`src/rtl/fetch_inst_buf_if.sv`:
```
// Fetch-to-decode instruction buffer bus: push side, pop side, flush and occupancy.
// Latency: n/a (signal bundle only).
// Backpressure: in_ready throttles fetch, out_ready throttles the buffer head.
interface fetch_inst_buf_if #(
  parameter int ADDR  = 32,
  parameter int INST  = 32,
  parameter int DEPTH = 8
);
  localparam int CNT = $clog2(DEPTH) + 1;

  logic            flush;
  logic            in_valid;
  logic            in_ready;
  logic [ADDR-1:0] in_pc;
  logic [INST-1:0] in_inst;
  logic            in_pred_taken;
  logic            out_valid;
  logic            out_ready;
  logic [ADDR-1:0] out_pc;
  logic [INST-1:0] out_inst;
  logic            out_pred_taken;
  logic [CNT-1:0]  count;

  // Driver side: fetch/decode/redirect logic (or a testbench)
  modport master (
    output flush, in_valid, in_pc, in_inst, in_pred_taken, out_ready,
    input  in_ready, out_valid, out_pc, out_inst, out_pred_taken, count
  );

  // Buffer side
  modport slave (
    input  flush, in_valid, in_pc, in_inst, in_pred_taken, out_ready,
    output in_ready, out_valid, out_pc, out_inst, out_pred_taken, count
  );
endinterface

```
`src/rtl/fetch_inst_buf.sv`:
```
// Circular instruction FIFO decoupling fetch from decode; flush empties it in one cycle.
// Latency: 1 cycle push-to-out_valid (0 cycles when empty with INST_BUF_BYPASS_EN defined).
// Backpressure: in_ready = !full && !flush, no combinational path from out_ready; out_ready ignored when empty.
module fetch_inst_buf #(
  parameter int ADDR  = 32,
  parameter int INST  = 32,
  parameter int DEPTH = 8
) (
  input  logic              clk,
  input  logic              reset,
  fetch_inst_buf_if.slave   bus
);
  localparam int CNT = $clog2(DEPTH) + 1;
  localparam int PTR = $clog2(DEPTH);

  typedef struct packed {
    logic [ADDR-1:0] pc;
    logic [INST-1:0] inst;
    logic            pred_taken;
  } entry_t;

  entry_t         mem_q [DEPTH];
  logic [PTR-1:0] wr_ptr_q, wr_ptr_d;
  logic [PTR-1:0] rd_ptr_q, rd_ptr_d;
  logic [CNT-1:0] count_q, count_d;

  logic   full, empty, push, pop;
  entry_t in_ent, head, out_ent;

  // Status, handshake decode and head presentation
  always_comb begin
    full   = (count_q == CNT'(DEPTH));
    empty  = (count_q == '0);
    in_ent = '{pc: bus.in_pc, inst: bus.in_inst, pred_taken: bus.in_pred_taken};
    head   = mem_q[rd_ptr_q];

    bus.in_ready  = !full && !bus.flush;
    bus.out_valid = !empty;
    // Stale array contents are masked so the head reads zero while empty
    out_ent       = empty ? '0 : head;
    pop           = !empty && bus.out_ready && !bus.flush;
    push          = bus.in_valid && bus.in_ready;

`ifdef INST_BUF_BYPASS_EN
    // Empty buffer forwards fetch straight to decode; a consumed entry is never stored
    if (empty && !bus.flush) begin
      bus.out_valid = bus.in_valid;
      out_ent       = in_ent;
      push          = bus.in_valid && bus.in_ready && !bus.out_ready;
    end
`endif

    bus.out_pc         = out_ent.pc;
    bus.out_inst       = out_ent.inst;
    bus.out_pred_taken = out_ent.pred_taken;
    bus.count          = count_q;
  end

  // Pointer and occupancy next state; flush overrides any push/pop
  always_comb begin
    wr_ptr_d = wr_ptr_q;
    rd_ptr_d = rd_ptr_q;
    count_d  = count_q;
    if (bus.flush) begin
      wr_ptr_d = '0;
      rd_ptr_d = '0;
      count_d  = '0;
    end else begin
      if (push) wr_ptr_d = wr_ptr_q + PTR'(1);
      if (pop)  rd_ptr_d = rd_ptr_q + PTR'(1);
      if (push && !pop)      count_d = count_q + CNT'(1);
      else if (pop && !push) count_d = count_q - CNT'(1);
    end
  end

  // Control state registers
  always_ff @(posedge clk or posedge reset) begin
    if (reset) begin
      wr_ptr_q <= '0;
      rd_ptr_q <= '0;
      count_q  <= '0;
    end else begin
      wr_ptr_q <= wr_ptr_d;
      rd_ptr_q <= rd_ptr_d;
      count_q  <= count_d;
    end
  end

  // Entry storage, intentionally left unreset
  always_ff @(posedge clk) begin
    if (push) mem_q[wr_ptr_q] <= in_ent;
  end
endmodule

```
`src/flat_wrapper.sv`:
```
// flat-port wrapper written by rule: the top's interface ports become plain ports
module fetch_inst_buf_flat 
#(
  parameter int ADDR  = 32,
  parameter int INST  = 32,
  parameter int DEPTH = 8
)
  (clk, reset, bus_flush, bus_in_valid, bus_in_pc, bus_in_inst, bus_in_pred_taken, bus_out_ready, bus_in_ready, bus_out_valid, bus_out_pc, bus_out_inst, bus_out_pred_taken, bus_count);
  fetch_inst_buf_if #(.ADDR(ADDR), .INST(INST), .DEPTH(DEPTH)) bus_i ();
  input  logic clk;
  input  logic reset;
  input wire logic [$bits(bus_i.flush)-1:0] bus_flush;
  input wire logic [$bits(bus_i.in_valid)-1:0] bus_in_valid;
  input wire logic [$bits(bus_i.in_pc)-1:0] bus_in_pc;
  input wire logic [$bits(bus_i.in_inst)-1:0] bus_in_inst;
  input wire logic [$bits(bus_i.in_pred_taken)-1:0] bus_in_pred_taken;
  input wire logic [$bits(bus_i.out_ready)-1:0] bus_out_ready;
  output wire logic [$bits(bus_i.in_ready)-1:0] bus_in_ready;
  output wire logic [$bits(bus_i.out_valid)-1:0] bus_out_valid;
  output wire logic [$bits(bus_i.out_pc)-1:0] bus_out_pc;
  output wire logic [$bits(bus_i.out_inst)-1:0] bus_out_inst;
  output wire logic [$bits(bus_i.out_pred_taken)-1:0] bus_out_pred_taken;
  output wire logic [$bits(bus_i.count)-1:0] bus_count;
  assign bus_i.flush = bus_flush;
  assign bus_i.in_valid = bus_in_valid;
  assign bus_i.in_pc = bus_in_pc;
  assign bus_i.in_inst = bus_in_inst;
  assign bus_i.in_pred_taken = bus_in_pred_taken;
  assign bus_i.out_ready = bus_out_ready;
  assign bus_in_ready = bus_i.in_ready;
  assign bus_out_valid = bus_i.out_valid;
  assign bus_out_pc = bus_i.out_pc;
  assign bus_out_inst = bus_i.out_inst;
  assign bus_out_pred_taken = bus_i.out_pred_taken;
  assign bus_count = bus_i.count;
  fetch_inst_buf #(.ADDR(ADDR), .INST(INST), .DEPTH(DEPTH)) u_core (.clk(clk), .reset(reset), .bus(bus_i));
endmodule
```
`config.mk`:
```
export PLATFORM = ihp-sg13g2
export DESIGN_NAME = fetch_inst_buf_flat
export DESIGN_NICKNAME = d
export VERILOG_FILES = /design/src/rtl/fetch_inst_buf_if.sv /design/src/rtl/fetch_inst_buf.sv /design/src/flat_wrapper.sv
export SDC_FILE = /design/constraint.sdc
export NUM_CORES = 1
export LEC_CHECK = 0
export ABC_AREA = 1
export BUFFER_PORTS_ARGS = -buffer_cell sg13g2_buf_4
export CORE_MARGIN = 24
export CORE_UTILIZATION = 40
export DETAILED_ROUTE_END_ITERATION = 8
export GPL_ROUTABILITY_DRIVEN = 0
export SLEW_MARGIN = 20
export SYNTH_ARGS = -nofsm -noshare
export SYNTH_HDL_FRONTEND = slang
export SYNTH_SLANG_ARGS = --single-unit
```
`constraint.sdc`:
```
create_clock -name clk -period 1.3 [get_ports clk]
set_clock_uncertainty 0.2 [all_clocks]
set_input_delay 0.26 -clock clk [delete_from_list [all_inputs] [get_ports clk]]
set_output_delay 0.26 -clock clk [all_outputs]
set_load 0.01 [all_outputs]
```
==> flow_metrics.env, run 1 <==
export IMPL_wl_metal3_um=44000
export IMPL_final_common_cell="dfrbpq_1"
export IMPL_setup_tns_ns=-195.09
export IMPL_firstDrtPassIters=5
export IMPL_p_leak_nw=3390
export IMPL_power_density_mw_per_mm2=840
export IMPL_wl_per_cell_um=27.3
export IMPL_swShare_pct=21.6
export IMPL_drc=0
export IMPL_share_seq_of_total_power_pct=47.8
export IMPL_power_frac_comb_pct=24.7
export IMPL_cts_buffer_depth=3
export IMPL_metal2_length_um=56700
export IMPL_die_area_mm2=0.148
export IMPL_syn_to_final_growth_pct=54.0
export IMPL_ant_nets=0
export IMPL_initial_utilization_pct=40.5
export IMPL_yosys_register_bits=530
export IMPL_clkLatencyLatePin_ns=0.34
export IMPL_grt_start_max_net_pins=17
export IMPL_worst_pin_slew_ns=0.320
export IMPL_taps=0
export IMPL_path_delay_family="buffers and inverters"
export IMPL_setup_ws_ns=-0.568
export IMPL_clockRootBuffer="buf_16"
export IMPL_gr_total_overflow=0
export IMPL_crit_path_max_incr_delay_ns=0.25
export IMPL_avgSynthCellArea_um2=16.8
export IMPL_drive_gt1_share_pct=27.2
export IMPL_setup_viol=593
export IMPL_core_area_mm2=0.112
export IMPL_cp_max_fo=8
export IMPL_p_clk_share_pct=27.6
export IMPL_violations="fanout limit, setup timing"
export IMPL_critPathKind="reg -> out"
export IMPL_place_ws_ns=-0.356
export IMPL_synthCells=2706
export IMPL_htree_levels=4
export IMPL_cts_made_buffers=84
export IMPL_crit_chain="inv_4, buf_16, buf_16, buf_2, nand2b_1, nand3_1, nand3_1, and3_2, buf_8"
export IMPL_ys_seq_area_share_pct=57.3
export IMPL_vias=21090
export IMPL_worst_ir_drop_vdd_mv=17.9
export IMPL_grt_pass1_vias=21587
export IMPL_drt_iter0_markers=969
export IMPL_rsz0062_at_grt="true"
export IMPL_status="complete, but fails checks"
export IMPL_die_y_um=385
export IMPL_r2r_start="u_core.bus.count[2]"
export IMPL_fp_dieW_um=385
export IMPL_grtUsageTotal_pct=8.59
export IMPL_antenna_found_initial=0
export IMPL_nFillCells=5223
export IMPL_start_kind="flop"
export IMPL_drv_fanout=1
export IMPL_fmax_mhz=535
export IMPL_post_route_min_period_ns=1.87
export IMPL_ys_warn_count=1
export IMPL_routed_top_layer="Metal4"
export IMPL_io_pins=141
export IMPL_end_kind="primary output"
export IMPL_slew_headroom_pct=87.2
export IMPL_hold_viol=0
export IMPL_cap_violations=0
export IMPL_wirelength_um=103000
export IMPL_setup_worst_path_start="u_core.rd_ptr_q[0]"
export IMPL_rows=88
export IMPL_crit_buf_inv=5
export IMPL_required_ns=0.84
export IMPL_p_sw_w=0.0127
export IMPL_dpl_hpwl_um=72600
export IMPL_vias_per_cell=5.58
export IMPL_p_int_w=0.0459
export IMPL_arrival_ns=1.41
export IMPL_nets=3835
export IMPL_antenna_cells=0
export IMPL_synth_distinct_cells=28
export IMPL_slowest_stage="dfrbpq_2"
export IMPL_slew_violations=0
export IMPL_min_from="bus_in_pc[14]"
export IMPL_io_buffer_count=140
export IMPL_grt_pass1_wl_um=150000
export IMPL_hp_class="in -> reg"
export IMPL_cts_tree="done"
export IMPL_final_period_utilization_pct=144
export IMPL_final_cell_mix="dfrbpq_1 (525), tiehi (520), o21ai_1 (461)"
export IMPL_metal4_length_um=2360
export IMPL_clkTransAtPathRegs_ns=0.02
export IMPL_cts_sinks=530
export IMPL_synth_area_mm2=0.0453
-- logic make-up after synthesis --
logic type	count (synthesis)	share of synthesized area, %
simple gates	1211	22.4
compound gates	658	13.5
flops	530	57.3
buf+inv	305	6.75
xor+xnor	1	0.0320
other cells	1	0.0160
-- Yosys cell counts (all sizes together) --
| library cell | count | share of area [%] |
|---|---|---|
| nor2b | 2 | 0.048 |
| nor2 | 82 | 1.4 |
| a22oi | 80 | 1.9 |
| buf | 222 | 5.7 |
| o21ai | 461 | 9.2 |
| xnor2 | 1 | 0.032 |
| a21oi | 116 | 2.3 |
| nand2 | 526 | 8.5 |
| nand3 | 266 | 5.3 |
| and2 | 2 | 0.040 |
| nand3b | 1 | 0.028 |
| inv | 83 | 1.0 |
| nand2b | 260 | 5.2 |
| a21o | 1 | 0.028 |
| tiehi | 1 | 0.016 |
| and3 | 65 | 1.8 |
| dfrbpq | 530 | 57 |
| nor3 | 7 | 0.14 |
-- power by group through the flow --
| stage | registers [W] | clock network (W) | logic (W) |
|---|---|---|---|
| floorplan | 0.0276 | 0 | 0.00650 |
| global placement | 0.0279 | 0 | 0.0112 |
| detailed placement | 0.0280 | 0 | 0.0114 |
| CTS | 0.0279 | 0.0163 | 0.0132 |
| global route | 0.0283 | 0.0169 | 0.0158 |
| finish | 0.0280 | 0.0162 | 0.0145 |
-- registers in the layout, indices dropped and copies added, names as in the netlist --
register	cells
u_core.wr_ptr_q	3
u_core.bus.count	4
u_core.mem_q	520
u_core.rd_ptr_q	3
-- metrics by stage --
stage                     area (um2)  power [W]  utilization [%]  hold slack (ns)  std cells
after floorplan                51100     0.0341                -           0.0640       3225
after global placement         55400     0.0392             49.5           0.0728       3597
after detailed placement       55400     0.0394             49.5           0.0770       3597
after CTS                      64400     0.0573             57.5         0.000507       3746
after global routing           69800     0.0609             62.4          0.00857       3777
final                          69800     0.0586             62.4           0.0468       3777
-- final cells by class --
type	count	area [um2]	share of cell area, %
sequential	530	26000	37.2
inverter	83	492	0.704
clock buffer	98	4450	6.37
timing repair buffer	676	17600	25.2
multi-input combinational	1870	17500	25.1
tie	520	3770	5.41
-- routing by layer --
metal | up-vias | global-route usage (%)
Metal5 | - | 0
Metal4 | 0 | 0.0396
Metal3 | 385 | 14.0
Metal1 | 11175 | -
Metal2 | 9530 | 21.0
-- worst reg2reg max path: stages, from the launching register on --
cell	delay [ns]
dfrbpq_1	0.18
nor2_2	0.04
buf_1	0.07
nand3_1	0.06
nand3_1	0.13
buf_8	0.12
nor2_2	0.10
buf_1	0.10
buf_1	0.08
nand2_2	0.08
buf_8	0.11
buf_16	0.08
buf_16	0.08
buf_16	0.08
o21ai_1	0.08
-- timing repair --
item / CTS / global route
pin swaps: 49 / 56
setup buffers: 37 / 44
hold endpoints to repair: 47 / 6
endpoints found under the setup margin: 592 / 595
gates resized for setup: 416 / 537
hold buffers: 14 / 4
-- path summary, 6_finish.rpt --
kind | end | slack (ns) | cells after the start
setup / recovery | bus_out_pc[18] | -0.57 | 9
hold / removal | u_core.mem_q[7][47] | 0.05 | 3
setup reg to reg | u_core.mem_q[1][20] | -0.41 | 14
hold reg to reg | u_core.mem_q[4][21] | 0.08 | 2
max in group asynchronous | u_core.wr_ptr_q[1] | 0.35 | 4
min in group asynchronous | u_core.bus.count[1] | 0.35 | 3
Power figures use the tool's default switching activity.
==> inputs of run 2 (changes only) <==
CORE_UTILIZATION = 54   (was 40)
PLACE_DENSITY = 0.78   (was default)
RECOVER_POWER = 100   (was default)
==> run 2 against run 1 <==
The flow still finishes with violations (fanout limit, setup timing). Total power up 5.6%. Non-clock buffer count down 2. Via count up 28%. Sequential power up 2%. Critical path depth unchanged. Sequential cell count unchanged. Final cell count about the same. Register-to-register slack worse by 0.20 ns. Clock power up 2%. Global-route usage up 4.1 points. Worst setup slack worse by 0.17 ns. Largest power group unchanged. Highest routed layer is now Metal5.
==> flow_metrics.env, run 2 (synthesized netlist as in run 1, its figures left out) <==
export IMPL_drc=0
export IMPL_p_leak_nw=1730
export IMPL_fp_dieW_um=338
export IMPL_violations="fanout limit, setup timing"
export IMPL_antenna_found_initial=1
export IMPL_hp_class="in -> reg"
export IMPL_post_route_min_period_ns=2.04
export IMPL_required_ns=0.84
export IMPL_clkTransAtPathRegs_ns=0.03
export IMPL_p_int_w=0.0465
export IMPL_cts_sinks=530
export IMPL_antenna_cells=0
export IMPL_fin_util_pct=85.6
export IMPL_initial_utilization_pct=54.5
export IMPL_io_pins=141
export IMPL_io_buffer_count=140
export IMPL_core_area_mm2=0.0832
export IMPL_place_inst=3568
export IMPL_power_density_mw_per_mm2=869
export IMPL_share_seq_of_total_power_pct=46.0
export IMPL_arrival_ns=1.58
export IMPL_htree_levels=4
export IMPL_gr_total_overflow=0
export IMPL_vias=27017
export IMPL_nFillCells=1929
export IMPL_hold_viol=0
export IMPL_grtUsageTotal_pct=12.7
export IMPL_firstDrtPassIters=5
export IMPL_p_sw_w=0.0154
export IMPL_start_kind="flop"
export IMPL_regArea_mm2=0.0260
export IMPL_wirelength_um=153000
export IMPL_p_clk_share_pct=26.9
export IMPL_metal4_length_um=23600
export IMPL_status="complete, but fails checks"
export IMPL_die_area_mm2=0.114
export IMPL_drt_iter0_markers=3145
export IMPL_multiInputGateArea_mm2=0.0178
export IMPL_finalNonFillerCells=3775
export IMPL_cts_made_buffers=84
export IMPL_syn_to_final_growth_pct=57.0
export IMPL_wl_per_cell_um=40.5
export IMPL_largest_reg_flops=520
export IMPL_slew_violations=0
export IMPL_clkLatencyLatePin_ns=0.33
export IMPL_regMostFlops="u_core.mem_q"
export IMPL_nets=3833
export IMPL_die_y_um=338
export IMPL_slew_headroom_pct=85.4
export IMPL_final_cell_mix="dfrbpq_1 (526), tiehi (520), o21ai_1 (461)"
export IMPL_ant_nets=0
export IMPL_cp_max_fo=8
export IMPL_dpl_hpwl_um=73300
export IMPL_critPathKind="reg -> out"
export IMPL_end_kind="primary output"
export IMPL_final_period_utilization_pct=157
export IMPL_cts_buffer_depth=3
export IMPL_vias_per_cell=7.16
export IMPL_cap_violations=0
export IMPL_setup_ws_ns=-0.735
export IMPL_clockRootBuffer="buf_16"
export IMPL_grt_pass1_vias=22939
export IMPL_drv_fanout=1
export IMPL_taps=0
export IMPL_setup_viol=602
export IMPL_swShare_pct=24.8
export IMPL_cts_tree="done"
export IMPL_reg2reg_slack_ns=-0.61
export IMPL_final_common_cell="dfrbpq_1"
export IMPL_wl_metal3_um=54500
export IMPL_fmax_mhz=491
export IMPL_drive_gt1_share_pct=28.8
export IMPL_metal2_length_um=74400
export IMPL_grt_pass1_wl_um=171000
export IMPL_worst_ir_drop_vdd_mv=15.2
export IMPL_rows=76
export IMPL_rsz0062_at_grt="true"
export IMPL_power_frac_comb_pct=27.1
export IMPL_grt_start_max_net_pins=17
export IMPL_worst_pin_slew_ns=0.366
-- run 2: routing by layer --
layer   vias up  part of all wire [%]  track usage, %
Metal3     2728                    36            17.7
Metal2    13080                    49            33.9
Metal5        -                  0.22               0
Metal4       45                    15           0.839
Metal1    11164                     -               -
-- run 2: worst paths after layout --
kind | from | to | cells past startpoint
max | u_core.rd_ptr_q[0] | bus_out_inst[15] | 9
min | bus_in_pc[4] | u_core.mem_q[7][37] | 3
max reg2reg | u_core.bus.count[0] | u_core.mem_q[1][11] | 13
min reg2reg | u_core.mem_q[2][17] | u_core.mem_q[2][17] | 2
max in group asynchronous | reset | u_core.wr_ptr_q[0] | 4
min in group asynchronous | reset | u_core.bus.count[3] | 3
-- run 2: power by group through the flow --
| stage | combinational, W | sequential (W) | clock (W) |
|---|---|---|---|
| final | 0.0168 | 0.0285 | 0.0166 |
| after global routing | 0.0176 | 0.0286 | 0.0171 |
| after floorplan | 0.00650 | 0.0276 | 0 |
| after global placement | 0.0110 | 0.0279 | 0 |
| after CTS | 0.0141 | 0.0279 | 0.0161 |
| after detailed placement | 0.0113 | 0.0280 | 0 |
-- run 2: layout make-up --
type	instances	area share (%)
flip-flops and latches	530	36.5
clock buffers	98	6.24
repair buffers	674	26.3
multi-input cells	1870	24.9
inverters	83	0.696
tie cells	520	5.30
-- run 2: per-stage QoR --
| step | hold WS [ns] | setup TNS, ns | area (um2) | power [W] | setup WS [ns] |
|---|---|---|---|---|---|
| global placement | 0.0731 | -125.97 | 55200 | 0.0388 | -0.317 |
| floorplan | 0.0640 | -25.11 | 51100 | 0.0341 | -0.0968 |
| global route | 0.0165 | -304.08 | 71200 | 0.0634 | -0.821 |
| CTS | 0.00517 | -165.81 | 64700 | 0.0582 | -0.586 |
| finish | 0.0681 | -254.79 | 71200 | 0.0619 | -0.735 |
| detailed placement | 0.0772 | -141.94 | 55200 | 0.0393 | -0.474 |
-- run 2: worst max-delay path: stages (launching register included) --
cell	delay, ns
dfrbpq_2	0.24
buf_4	0.13
buf_16	0.08
buf_16	0.08
buf_1	0.11
nand2b_1	0.08
nand3_1	0.08
nand3_1	0.17
and3_2	0.18
buf_8	0.09
-- run 2: repair_timing --
| action | in CTS | in global routing |
|---|---|---|
| hold endpoints to repair | 4 | 0 |
| setup endpoints to repair | 595 | 597 |
| pin swaps | 110 | 86 |
| resized for setup | 461 | 652 |
| setup buffers | 49 | 76 |
| hold buffers | 1 | 0 |
==> inputs of run 3 (changes only) <==
ABC_AREA = default   (was 1)
==> run 3 against run 2 <==
The flow still finishes with violations (fanout limit, setup timing). Count of clock-buffer cells in the layout did not move. Combinational power fell by 45%. Non-clock buffer count fell by 211. Critical path type unchanged. Critical endpoint is now bus_out_pc[24].
==> flow_metrics.env, run 3 <==
export IMPL_status="complete, but fails checks"
export IMPL_violations="fanout limit, setup timing"
export IMPL_regMostFlops="u_core.mem_q"
export IMPL_htree_levels=4
export IMPL_slowest_stage="or4_1"
export IMPL_clkLatencyLatePin_ns=0.32
export IMPL_synthTopCellsByArea="dfrbpq_1 (58%), mux2_1 (21%), mux4_1 (11%)"
export IMPL_taps=0
export IMPL_drt_iter0_markers=491
export IMPL_rsz0062_at_grt="true"
export IMPL_grt_pass1_vias=16160
export IMPL_crit_path_max_incr_delay_ns=0.25
export IMPL_finalNonFillerCells=2458
export IMPL_synth_area_mm2=0.0445
export IMPL_r2r_cells=9
export IMPL_start_kind="flop"
export IMPL_required_ns=0.84
export IMPL_antenna_found_initial=0
export IMPL_crit_top_cell="buf_4"
export IMPL_dpl_hpwl_um=58400
export IMPL_synth_top_cell_area_share_pct=58.4
export IMPL_ys_warn_count=1
export IMPL_final_common_cell="dfrbpq_1"
export IMPL_synth_most_common_cell="dfrbpq_1"
export IMPL_setup_tns_ns=-156.38
export IMPL_clkTransAtPathRegs_ns=0.02
export IMPL_initial_utilization_pct=54.8
export IMPL_critPathKind="reg -> out"
export IMPL_worst_ir_drop_vdd_mv=13.9
export IMPL_largest_reg_flops=520
export IMPL_end_kind="primary output"
export IMPL_die_y_um=335
export IMPL_synthCells=1560
export IMPL_vias_per_cell=5.85
export IMPL_synth_top_cell_by_area="dfrbpq_1"
export IMPL_io_pins=141
export IMPL_cap_violations=0
export IMPL_setup_viol=590
export IMPL_syn_to_final_growth_pct=31.8
export IMPL_grt_start_max_net_pins=17
export IMPL_grtUsageTotal_pct=9.36
export IMPL_hold_viol=0
export IMPL_drive_gt1_share_pct=18.8
export IMPL_vias=14368
export IMPL_drv_fanout=1
export IMPL_synthTopCellsByCount="dfrbpq_1 (530), mux2_1 (521), mux4_1 (130)"
export IMPL_avgSynthCellArea_um2=28.5
export IMPL_core_area_mm2=0.0812
export IMPL_slew_violations=0
export IMPL_antenna_cells=0
export IMPL_ys_flop_type="dfrbpq_1"
export IMPL_rows=75
export IMPL_wirelength_um=80700
export IMPL_whs_ns=0.0827
export IMPL_gr_total_overflow=0
export IMPL_cts_buffer_depth=3
export IMPL_p_leak_nw=2010
export IMPL_io_buffer_count=140
export IMPL_setup_ws_ns=-0.607
export IMPL_power_density_mw_per_mm2=873
export IMPL_ys_seq_area_share_pct=58.4
export IMPL_cts_sinks=530
export IMPL_place_inst=2266
export IMPL_yosys_register_bits=530
export IMPL_slew_headroom_pct=90.8
export IMPL_crit_buf_inv=4
export IMPL_worst_pin_slew_ns=0.231
export IMPL_cp_max_fo=8
export IMPL_arrival_ns=1.45
export IMPL_holdPathStages=3
export IMPL_synth_distinct_cells=34
export IMPL_ant_nets=0
export IMPL_cts_made_buffers=84
export IMPL_final_cell_mix="dfrbpq_1 (527), mux2_1 (521), tiehi (520)"
export IMPL_wl_per_cell_um=32.8
export IMPL_nets=2516
export IMPL_post_route_min_period_ns=1.91
export IMPL_firstDrtPassIters=4
export IMPL_die_area_mm2=0.112
export IMPL_path_delay_family="simple AND/OR/NAND/NOR gates"
export IMPL_worst_path_stages=7
export IMPL_fp_dieW_um=335
export IMPL_drc=0
export IMPL_clockRootBuffer="buf_16"
export IMPL_nFillCells=2990
export IMPL_fmax_mhz=524
export IMPL_cts_tree="done"
export IMPL_fin_util_pct=72.2
export IMPL_hp_class="in -> reg"
export IMPL_grt_pass1_wl_um=124000
export IMPL_final_period_utilization_pct=147
export IMPL_crit_chain="or4_1, and2_2, buf_2, buf_4, a22oi_1, inv_1, buf_4"
run 3: cell types whose count changed in the layout (fill, tap and decap cells not counted), moves of 73 or more:
cell / previous run / this run
buf_16: 360 / 129
buf_8: 187 / 114
mux2_1: 0 / 521
mux4_1: 0 / 130
nand2_1: 287 / 3
nand2_2: 239 / 0
nand2b_1: 260 / 3
nand3_1: 266 / 3
o21ai_1: 461 / 4
run 3: repair_timing:
| item | CTS | global route |
|---|---|---|
| endpoints found under the setup margin | 590 | 592 |
| endpoints found under the hold margin | 524 | 0 |
| pin swaps | 16 | 16 |
| setup buffers | 15 | 17 |
| gates resized for setup | 60 | 73 |
| hold buffers | 66 | 0 |
run 3: logic make-up (layout without fill, tap and decap cells):
group                     after synthesis  in the layout  share of synthesized area (%)
muxes                                 651            651                           32.4
DFF                                   530            530                           58.4
buffers and inverters                 252            631                           6.14
AOI/OAI and AO/OA                      78             78                           1.88
and+or+nand+nor                        41             41                          0.971
xor gates and xnor gates                7              7                          0.228
other                                   1            520                         0.0163
run 3: metal layers:
| layer | track usage [%] | routed length, um | up-vias |
|---|---|---|---|
| Metal3 | 14.3 | 33600 | 136 |
| Metal4 | 0 | 1000 | 4 |
| Metal2 | 24.2 | 46100 | 6679 |
| Metal1 | - | - | 7549 |
| Metal5 | 0 | 38 | - |
run 3: area by class of cell:
cell class,count,area (um2),area share (%)
clock buffer,98,4450,7.58
inverter,70,386,0.659
multi-input combinational,777,15800,26.9
sequential,530,26000,44.3
tie,520,3770,6.44
timing repair buffer,463,8260,14.1
run 3: power breakdown:
part / total (W) / internal [W] / switching, W
registers: 0.0259 / 0.0250 / 0.000835
clock network: 0.0160 / 0.0109 / 0.00507
logic: 0.00929 / 0.00598 / 0.00331
total: 0.0512 / 0.0420 / 0.00921
run 3: path summary, 6_finish.rpt:
path / endpoint / start / slack, ns
max in group asynchronous: u_core.rd_ptr_q[0] / reset / 0.20
min reg2reg: u_core.mem_q[7][17] / u_core.mem_q[7][17] / 0.11
max: bus_out_pc[24] / u_core.bus.count[0] / -0.61
min: u_core.wr_ptr_q[0] / bus_flush / 0.08
min in group asynchronous: u_core.bus.count[0] / reset / 0.45
max reg2reg: u_core.mem_q[3][23] / u_core.bus.count[1] / -0.33
run 3: worst min-delay path, cell delays in order:
cell,delay [ns]
buf_4,0.08
buf_1,0.15
nor2_1,0.07
run 3: per-stage QoR:
step,setup slack [ns],power [W],instance area (um2)
after floorplan,-0.165,0.0316,49000
after global placement,-0.380,0.0345,51800
after detailed placement,-0.624,0.0347,51800
after CTS,-0.645,0.0511,57800
after global routing,-0.740,0.0526,58600
final,-0.607,0.0512,58600
